File: config.mk
export PLATFORM = asap7
export DESIGN_NAME = pipelined_adder
export DESIGN_NICKNAME = d
export VERILOG_FILES = /design/src/rtl/pipelined_adder_pkg.sv /design/src/rtl/adder_slice.sv /design/src/rtl/pipelined_adder.sv
export SDC_FILE = /design/constraint.sdc
export NUM_CORES = 1
export LEC_CHECK = 0
export ABC_CLOCK_PERIOD_IN_PS = 650
export BUFFER_PORTS_ARGS = -buffer_cell BUFx3_ASAP7_75t_R
export CORE_AREA = 1 1 18.2 18.4
export CORNER = TC
export CTS_CLUSTER_DIAMETER = 5
export DETAILED_ROUTE_END_ITERATION = 10
export DIE_AREA = 0 0 19.2 19.4
export HOLD_SLACK_MARGIN = 15.0
export SETUP_SLACK_MARGIN = 20.0
export SLEW_MARGIN = 10
export SYNTH_ARGS = -nofsm -noshare
export SYNTH_HDL_FRONTEND = slang
export SYNTH_HIERARCHICAL = 1
export SYNTH_MINIMUM_KEEP_SIZE = 0
export SYNTH_SLANG_ARGS = --single-unit
File: constraint.sdc
# times in ps, capacitances in fF
create_clock -name clk -period 650 [get_ports clk]
set_clock_uncertainty 20 [all_clocks]
set_input_delay 32.5 -clock clk [delete_from_list [all_inputs] [get_ports clk]]
set_output_delay 32.5 -clock clk [all_outputs]
set_load 3 [all_outputs]
File: src/rtl/pipelined_adder_pkg.sv
// Shared constants and the stage-count helper for pipelined_adder.
package pipelined_adder_pkg;

  localparam int DEFAULT_WIDTH = 32;
  localparam int DEFAULT_CHUNK = 8;

  // Guard against a zero chunk so elaboration reaches the parameter check.
  function automatic int stage_count(input int width, input int chunk);
    return (chunk > 0) ? (width / chunk) : 1;
  endfunction

endpackage

File: src/rtl/adder_slice.sv
// CHUNK-bit ripple-carry adder used by each pipeline stage; also exports
// the carry into its MSB so the top stage can derive signed overflow.
module adder_slice #(
  parameter int W = 8
) (
  input  logic [W-1:0] a,
  input  logic [W-1:0] b,
  input  logic         ci,
  output logic [W-1:0] s,
  output logic         co,
  output logic         cm
);

  logic [W:0] c;

  always_comb begin
    c    = '0;
    s    = '0;
    c[0] = ci;
    for (int i = 0; i < W; i++) begin
      s[i]   = a[i] ^ b[i] ^ c[i];
      c[i+1] = (a[i] & b[i]) | (c[i] & (a[i] ^ b[i]));
    end
  end

  assign co = c[W];
  assign cm = c[W-1];

endmodule

File: src/rtl/pipelined_adder.sv
// Carry-pipelined adder: stage k adds chunk k using the carry registered by
// stage k-1. Optional signed-overflow output under PIPELINED_ADDER_OVF_EN.
module pipelined_adder
  import pipelined_adder_pkg::*;
#(
  parameter int WIDTH = DEFAULT_WIDTH,
  parameter int CHUNK = DEFAULT_CHUNK
) (
  input  logic             clk,
  input  logic             rst,
  input  logic [WIDTH-1:0] x,
  input  logic [WIDTH-1:0] y,
  input  logic             cIn,
  input  logic             in_valid,
  output logic             in_ready,
  output logic [WIDTH-1:0] sum,
  output logic             cOut,
  output logic             out_valid,
  input  logic             out_ready
`ifdef PIPELINED_ADDER_OVF_EN
  ,
  output logic             ovf
`endif
);

  localparam int STAGES = stage_count(WIDTH, CHUNK);

  if (WIDTH < 2 || CHUNK < 1 || (WIDTH % CHUNK) != 0) begin : g_bad_params
    $error("pipelined_adder: WIDTH must be >= 2 and a multiple of CHUNK");
  end

  // Handshake: a transfer happens on in_valid & in_ready, a result is
  // consumed on out_valid & out_ready. The whole pipe moves as one unit
  // (advance) whenever the output register is empty or being drained, so
  // a stalled output freezes every stage and in_ready drops with it.
  logic advance;
  assign advance  = !out_valid || out_ready;
  assign in_ready = advance;

  for (genvar k = 0; k < STAGES; k++) begin : g_stage
    // Operands still to be added ride LSB-aligned; finished sum chunks
    // accumulate below the current chunk so they leave de-skewed.
    localparam int IW = WIDTH - k * CHUNK;
    localparam int SW = (k + 1) * CHUNK;

    logic [IW-1:0]    xi;
    logic [IW-1:0]    yi;
    logic             vi;
    logic             ci;
    logic [SW-1:0]    sn;
    logic [CHUNK-1:0] s_ch;
    logic             co;
    logic             cm;
    logic             vr;
    logic             cr;
    logic [SW-1:0]    sr;

    adder_slice #(.W(CHUNK)) u_slice (
      .a  (xi[CHUNK-1:0]),
      .b  (yi[CHUNK-1:0]),
      .ci (ci),
      .s  (s_ch),
      .co (co),
      .cm (cm)
    );

    if (k == 0) begin : g_in
      assign xi = x;
      assign yi = y;
      assign vi = in_valid;
      assign ci = cIn;
      assign sn = s_ch;
    end else begin : g_in
      assign xi = g_stage[k-1].g_ops.xr;
      assign yi = g_stage[k-1].g_ops.yr;
      assign vi = g_stage[k-1].vr;
      assign ci = g_stage[k-1].cr;
      assign sn = {s_ch, g_stage[k-1].sr};
    end

    if (k < STAGES - 1) begin : g_ops
      logic [IW-CHUNK-1:0] xr;
      logic [IW-CHUNK-1:0] yr;

      always_ff @(posedge clk) begin
        if (rst) begin
          xr <= '0;
          yr <= '0;
        end else if (advance) begin
          xr <= xi[IW-1:CHUNK];
          yr <= yi[IW-1:CHUNK];
        end
      end
    end

    always_ff @(posedge clk) begin
      if (rst) begin
        vr <= 1'b0;
        cr <= 1'b0;
        sr <= '0;
      end else if (advance) begin
        vr <= vi;
        cr <= co;
        sr <= sn;
      end
    end
  end

  assign sum       = g_stage[STAGES-1].sr;
  assign cOut      = g_stage[STAGES-1].cr;
  assign out_valid = g_stage[STAGES-1].vr;

`ifdef PIPELINED_ADDER_OVF_EN
  // Registered beside the last chunk so it lines up with sum/cOut.
  logic ovf_r;

  always_ff @(posedge clk) begin
    if (rst) begin
      ovf_r <= 1'b0;
    end else if (advance) begin
      ovf_r <= g_stage[STAGES-1].cm ^ g_stage[STAGES-1].co;
    end
  end

  assign ovf = ovf_r;
`endif

endmodule
Word-level counts from Yosys, hierarchy flattened --
Cells that the tools add are included.
Operators by class: reduce and logical (&&, ||, !) cells 2, bitwise gates (word level) 160
Operators with widths (count):
- bitwise AND 1 bit | 64
- XOR 1 bit | 64
- OR 1 bit | 32
- zero test 1 bit | 1
- logical OR 1 bit | 1
Word-level totals: register bits after elaboration 184, word-level logic and storage cells 180, output and inout port bits 35

Longest topological paths before layout --
Gate-level depths: netlist (run 1).
depth after elaboration 17, gate-level depth with buffers 19, depth with buffers taken out 19

Cells and area by module --
Netlist (run 1), hierarchy kept.
Modules (own cells, without submodules):
- pipelined_adder | seq. area each 53.654 um2, area an instance 119.221 um2, cells an instance 814, instances 1
- adder_slice | seq. area each 0.000 um2, area an instance 2.799 um2, cells an instance 24, instances 4

Worst setup path before layout (run 1) --
OpenSTA, ideal clock, no wires.
path type reg-to-reg, start point register g_stage[1].g_ops.yr[0], end point register g_stage[2].sr[23], period minus slack after synthesis 498.3 ps, slack 151.7 ps, cell stages (with the launch flop) 20, data arrival time 456.6 ps, path buffers 0, library setup time 21.6 ps, path through DFFHQNx1 INVx1 FAx1 INVx3 FAx1 INVx3 FAx1 INVx3 FAx1 INVx3 FAx1 INVx3 FAx1 INVx3 FAx1 INVx3 FAx1 INVx3 OAI21x1 AOI21x1
Between the ends: word-level cells in the longest chain between the ends 16, elaborated cells on any way between the ends 17
Ends and longest elaborated chain:
- start, declared | line pipelined_adder.sv:83 | logic [IW-CHUNK-1:0] yr;
- start signal, assigned | line pipelined_adder.sv:91 | yr <= yi[IW-1:CHUNK];
- XOR 1 bit | line adder_slice.sv:22 | c[i+1] = (a[i] & b[i]) | (c[i] & (a[i] ^ b[i]));
- bitwise AND 1 bit | line adder_slice.sv:22
- OR 1 bit (*) | line adder_slice.sv:22
- bitwise AND 1 bit (*) | line adder_slice.sv:22
- OR 1 bit (*) | line adder_slice.sv:22
- bitwise AND 1 bit (*) | line adder_slice.sv:22
- OR 1 bit (*) | line adder_slice.sv:22
- bitwise AND 1 bit (*) | line adder_slice.sv:22
- [2 not listed]
- OR 1 bit (*) | line adder_slice.sv:22
- bitwise AND 1 bit (*) | line adder_slice.sv:22
- OR 1 bit (*) | line adder_slice.sv:22
- bitwise AND 1 bit (*) | line adder_slice.sv:22
- OR 1 bit (*) | line adder_slice.sv:22
- via g_stage[2].cm | line pipelined_adder.sv:53 | logic cm;
- XOR 1 bit (*) | line adder_slice.sv:21 | s[i] = a[i] ^ b[i] ^ c[i];
- via g_stage[2].s_ch[7] | line pipelined_adder.sv:51 | logic [CHUNK-1:0] s_ch;
- end signal, assigned | line pipelined_adder.sv:104 | sr <= sn;
- end, declared | line pipelined_adder.sv:56 | logic [SW-1:0] sr;
Mark *: on every way through the listed nets, which the timed path passes. The rest lies on a longest branch. A chain may end at the register's enable or synchronous reset.

Worst setup path after layout (run 1) --
start point register g_stage[2].g_ops.yr[0], end point register g_stage[3].sr[31] (netlist: sum[31])
Between the ends: word-level cells in the longest chain between the ends 16, elaborated cells on any way between the ends 17
Ends and longest elaborated chain (line):
- start, declared | pipelined_adder.sv:83
- start signal, assigned | pipelined_adder.sv:91
- XOR 1 bit | adder_slice.sv:22
- bitwise AND 1 bit | adder_slice.sv:22
- OR 1 bit (*) | adder_slice.sv:22
- bitwise AND 1 bit (*) | adder_slice.sv:22
- OR 1 bit (*) | adder_slice.sv:22
- bitwise AND 1 bit (*) | adder_slice.sv:22
- OR 1 bit (*) | adder_slice.sv:22
- bitwise AND 1 bit (*) | adder_slice.sv:22
- [2 not listed]
- OR 1 bit (*) | adder_slice.sv:22
- bitwise AND 1 bit (*) | adder_slice.sv:22
- OR 1 bit (*) | adder_slice.sv:22
- bitwise AND 1 bit (*) | adder_slice.sv:22
- OR 1 bit (*) | adder_slice.sv:22
- via g_stage[3].cm | pipelined_adder.sv:53
- XOR 1 bit (*) | adder_slice.sv:21
- via g_stage[3].s_ch[7] | pipelined_adder.sv:51
- end signal, assigned | pipelined_adder.sv:104
- end, declared | pipelined_adder.sv:56
Marks and branches as above.

==> metrics.yaml, run 1 <==
crit_cells: 19
synth.cell_area_sq_um: 130.4
crit_end: "sum[31]"
drive_gt1_frac: 0.4781
ctsResizeCount: 0
synth.distinct_cells: 14
slowest_delay_ps: 64
seq_area_sq_um: 53.68
n_antenna_cell: 0
clock_sink_count: 184
drcViolationCount: 0
synth_nets: 1011
multi_input_area_sq_um: 61.21
end_kind: "register"
cp_data_arrival_time_ps: 569
layout.nets: 1343
drtIter0Drc: 311
die-height_microns: 19.40
first_pass_iters: 3
setup_violations: 0
syn_area_per_cell_sq_um: 0.1433
fmax_ghz: 1.922
synth_cells: 910
cts_hold_buf: 223
syn2layout_area_growth_pct: 26.95
fin_tns_setup_ps: 0
grt_pass1_vias: 7968
vias: 8696
ios: 104
ys_seq_area_frac: 0.4114
wl_per_cell_microns: 1.685
rsz0062_at_grt: "no"
cts_buffer_depth: 2
ir_drop_mv: 2.089
crit_start: "g_stage[2].g_ops.yr[0]"
clk_pin_slew_ps: 18
leakagePower_nw: 138.4
worstHoldPathType: "in -> reg"
final_common_cell: "BUFx2"
coreArea_sq_um: 296.7
final-hold-violation-count: 0
rrSetupSlack_ps: 130
worst_path_max_delay_cell: "FAx1"
timing.rr.end: "sum[31]"
gr-usage-all-layers: 0.07592
initial_utilization: 0.4395
drt-vias-per-instance: 6.288
gp_congestion: 0.5308
grt-ovfl-total: 0
cap_violations: 0
postPlaceCellArea_sq_um: 137.2
yosys_warnings: 36
post-route-util: 0.5580
cts_max_level: 4
grt_first_pass_wirelength_microns: 3827
slew_headroom: 0.2259
cp_max_fo: 2
drt.antenna.violating_nets: 0
critPathRequiredTime_ps: 698
root_buffer: "BUFx4"
worst_pin_slew_ps: 247.7
worstSkewPairLatency_ps: 87
crit_type: "reg -> reg"
layout_common_cells: "BUFx2, DFFHQNx1, BUFx3"
post-cts-setup-buffers: 0
path_cells: "INVx1 > FAx1 > INVx3 > FAx1 > INVx3 > FAx1 > INVx3 > FAx1 > INVx3 > FAx1 > INVx3 > FAx1 > INVx3 > FAx1 > INVx3 > FAx1 > INVx3 > OAI21x1 > AOI21x1"
cts_buffers: 17
num-fill-cells: 1480
slew_violations: 0
min_period_over_period: 0.8006
reg2reg_from: "g_stage[2].g_ops.yr[0]"
ys_seq_elements: 184
num_rows: 64
power.density_mw_per_mm2: 5101
reg2reg_depth: 19
crit_family: "adder cells"
dp_hpwl_microns: 1339
cts_tree: "built"
port_buffers: 103
cp-start-kind: "register"
die-width_microns: 19.20
design.die.area_sq_um: 372.5
post-route-min-period_ps: 520.4
run_status: "finished, final reports clean"
critPathBufInv: 9
grt_max_degree: 177
drt_wl_total_microns: 2330
stdcell_area_sq_um: 165.6
==> registers in the layout, summed over array words and instances, names as in the netlist <==
register          cells
cOut                  1
g_stage.vr            3
g_stage.cr            3
out_valid             1
sum                  32
g_stage.g_ops.xr     48
g_stage.sr           48
g_stage.g_ops.yr     48
==> synthesized netlist by cell type <==
master | n | share of area
DFFHQNx1 | 184 | 0.41
AOI211x1 | 98 | 0.13
OA21x2 | 98 | 0.077
AOI21x1 | 86 | 0.077
INVx1 | 86 | 0.029
OAI21x1 | 85 | 0.076
OR3x1 | 85 | 0.057
BUFx2 | 79 | 0.044
INVx3 | 64 | 0.036
FAx1 | 32 | 0.050
BUFx3 | 6 | 0.0040
BUFx6f | 5 | 0.0056
BUFx4f | 1 | 0.00089
NOR2x2 | 1 | 0.0011
==> layer usage <==
metal | vias up | global-route usage | wire, microns
M3 | 213 | 0.1272 | 1058
M1 | 3651 | - | -
M7 | - | 0 | 0
M5 | 0 | 0.02012 | 63
M6 | 0 | 0 | 0
M4 | 57 | 0.02231 | 105
M2 | 4775 | 0.2057 | 1102
==> area by class of cell <==
| class | instances | share of cell area |
|---|---|---|
| inverters | 150 | 0.05090 |
| repair buffers | 404 | 0.1920 |
| flip-flops and latches | 184 | 0.3242 |
| clock buffers | 21 | 0.02756 |
| clock inverters | 11 | 0.01312 |
| well taps | 128 | 0.02254 |
| multi-input cells | 485 | 0.3697 |
==> power by group <==
part / internal, W / total [W] / switching [W]
sequential: 0.000362 / 0.000377 / 0.0000145
clock: 0.000161 / 0.000305 / 0.000144
combinational: 0.0000833 / 0.000163 / 0.0000797
==> worst reg2reg max path, stage delays in order (launching register included) <==
cell and delay [ps]:
DFFHQNx1 57, INVx1 17, FAx1 34, INVx3 12, FAx1 30, INVx3 12
FAx1 30, INVx3 12, FAx1 31, INVx3 12, FAx1 30, INVx3 12
FAx1 30, INVx3 12, FAx1 30, INVx3 12, FAx1 64, INVx3 16
OAI21x1 13, AOI21x1 16
==> metrics by stage <==
step / worst slack [ps] / instances / hold slack [ps] / power (W)
3_3_place_gp: 143.7 / 1056 / 32.21 / 0.0005144
3_5_place_dp: 132.8 / 1056 / 32.44 / 0.0005146
4_1_cts: 126.7 / 1311 / -25.58 / 0.0008388
6_report: 129.6 / 1383 / 18.72 / 0.0008446
5_1_grt: 108.6 / 1383 / 16.27 / 0.0008676
2_1_floorplan: 151.7 / 910 / 15.28 / 0.0004918
==> kinds of logic (layout without fill, tap and decap cells) <==
family	Yosys count	count (layout)	share of synthesized area
adders and majority gates	32	32	0.05008
and+or+nand+nor	86	86	0.05813
buffers and inverters	241	586	0.1193
DFF	184	184	0.4114
AOI/OAI and AO/OA	367	367	0.3611
==> how the worst min path moves through the flow <==
stage,from,end,slack [ps],cells past startpoint
finish,y[2],g_stage[0].sr[2],19,8
global route,y[2],g_stage[0].sr[2],16,8
CTS,x[5],g_stage[0].sr[5],-26,5
detailed placement,x[21],g_stage[0].g_ops.xr[13],32,3
global placement,x[28],g_stage[0].g_ops.xr[20],32,3
floorplan,x[8],g_stage[0].g_ops.xr[0],15,2
(Power assumes the default switching activity.)
==> run 2, diff against run 1 <==
--- a/config.mk
+++ b/config.mk
@@ -5,7 +5,7 @@
 export SDC_FILE = /design/constraint.sdc
 export NUM_CORES = 1
 export LEC_CHECK = 0
-export ABC_CLOCK_PERIOD_IN_PS = 650
+export ABC_CLOCK_PERIOD_IN_PS = 490
 export BUFFER_PORTS_ARGS = -buffer_cell BUFx3_ASAP7_75t_R
 export CORE_AREA = 1 1 18.2 18.4
 export CORNER = TC
==> constraint.sdc (replaced) <==
# times in ps, capacitances in fF
create_clock -name clk -period 490 [get_ports clk]
set_clock_uncertainty 20 [all_clocks]
set_input_delay 24.5 -clock clk [delete_from_list [all_inputs] [get_ports clk]]
set_output_delay 24.5 -clock clk [all_outputs]
set_load 3 [all_outputs]
==> metrics.yaml, run 2 (synthesized netlist as in run 1, its figures left out) <==
run_status: "complete, but fails checks"
violations: "max-slew violations, negative setup slack"
cts_tree: "built"
drtIter0Drc: 263
coreArea_sq_um: 296.7
drive_gt1_frac: 0.5000
clock_sink_count: 184
clk_pin_slew_ps: 18
num_rows: 64
drt-vias-per-instance: 6.250
grt_first_pass_wirelength_microns: 3856
drcViolationCount: 0
layout.nets: 1388
min_path_cells: 6
initial_utilization: 0.4395
multi_input_area_sq_um: 61.21
worstSkewPairLatency_ps: 87
syn2layout_area_growth_pct: 29.65
layout_setup_ws_ps: -23.11
path_cells: "INVx2 > FAx1 > INVx3 > FAx1 > INVx3 > FAx1 > INVx3 > FAx1 > INVx3 > FAx1 > INVx3 > FAx1 > INVx3 > FAx1 > INVx3 > FAx1 > INVx3 > OAI21x1 > AOI21x1"
slowest_delay_ps: 60
cts_max_level: 4
cts_buffers: 17
drt_wl_total_microns: 2397
gr-usage-all-layers: 0.07656
layout_common_cells: "BUFx2, DFFHQNx1, BUFx3"
num-fill-cells: 1555
critPathBufInv: 9
grt_max_degree: 134
worst_pin_slew_ps: 438.1
grt_pass1_vias: 8056
seq_area_sq_um: 53.68
first_pass_iters: 3
slew_headroom: -0.3691
cp-start-kind: "register"
vias: 8925
die-width_microns: 19.20
wl_per_cell_microns: 1.679
worstHoldPathType: "in -> reg"
fin_tns_setup_ps: -63.94
ir_drop_mv: 2.827
leakagePower_nw: 143.5
setup_violations: 3
crit_cells: 19
reg_top3: "g_stage.g_ops.xr (48), g_stage.g_ops.yr (48), g_stage.sr (48)"
reg2reg_depth: 19
root_buffer: "BUFx4"
min_period_over_period: 1.047
slew_violations: 104
cap_violations: 0
crit_family: "adder cells"
dp_hpwl_microns: 1355
grt-ovfl-total: 0
cts_buffer_depth: 2
critPathRequiredTime_ps: 537
power.density_mw_per_mm2: 6583
worst_path_max_delay_cell: "FAx1"
whs_ps: 15.06
cp_data_arrival_time_ps: 560
final-hold-violation-count: 0
cp_max_fo: 2
design.die.area_sq_um: 372.5
port_buffers: 103
end_kind: "register"
die-height_microns: 19.40
post-route-min-period_ps: 513.1
crit_type: "reg -> reg"
rsz0062_at_grt: "yes"
fmax_ghz: 1.949
final_common_cell: "BUFx2"
drt.antenna.violating_nets: 0
ios: 104
gp_congestion: 0.5182
n_antenna_cell: 0
run 2: worst min-delay path, delay by kind of cell:
| family | cells | cell delay, ps |
|---|---|---|
| compound gates | 1 | 13 |
| buf+inv | 5 | 94 |
run 2: repair_timing:
| item | in CTS | in global routing |
|---|---|---|
| endpoints found under the setup margin | 9 | 10 |
| gates resized for setup | 2 | 11 |
| hold buffers | 226 | 99 |
| pin swaps | 3 | 9 |
| setup buffers | 3 | 1 |
| hold endpoints to repair | 145 | 147 |
run 2: routing by layer:
layer	part of all wire	wire (microns)	global-route usage
M2	0.47	1125	0.2042
M3	0.46	1104	0.1310
M6	0	0	0
M7	0	0	0
M5	0.025	61	0.02044
M4	0.044	105	0.02241
run 2: cell type report:
cell class	instances	share of cell area
well taps	128	0.02207
inverters	150	0.05027
clock inverters	11	0.009744
clock buffers	21	0.02621
repair buffers	449	0.2122
flip-flops and latches	184	0.3175
multi-input cells	485	0.3620
run 2: path summary, 6_finish.rpt:
kind                                             start                 to  slack, ps
worst max-delay path            g_stage[0].g_ops.yr[0]  g_stage[1].sr[15]        -23
worst min-delay path                               rst   g_stage[1].sr[6]         15
worst max register to register  g_stage[0].g_ops.yr[0]  g_stage[1].sr[15]        -23
worst min register to register           g_stage[2].vr          out_valid         34
run 2: stage by stage:
stage               setup WS (ps)    util  total power [W]  instances  instance area [sq um]
finish                     -23.11  0.5698         0.001113       1428                  169.1
detailed placement         -22.59  0.4655        0.0006849       1067                  138.1
global placement           -16.18  0.4655        0.0006848       1067                  138.1
floorplan                  -8.259       -        0.0006523        910                  130.4
global route               -46.86  0.5698         0.001144       1428                  169.1
CTS                        -28.67  0.5425         0.001100       1328                  161.0
run 2: where the power goes:
group | internal [W] | leakage [nW] | switching [W]
Clock | 0.000204 | 8.22 | 0.000183
Combinational | 0.000117 | 93.8 | 0.000110
Sequential | 0.000481 | 41.4 | 0.0000177
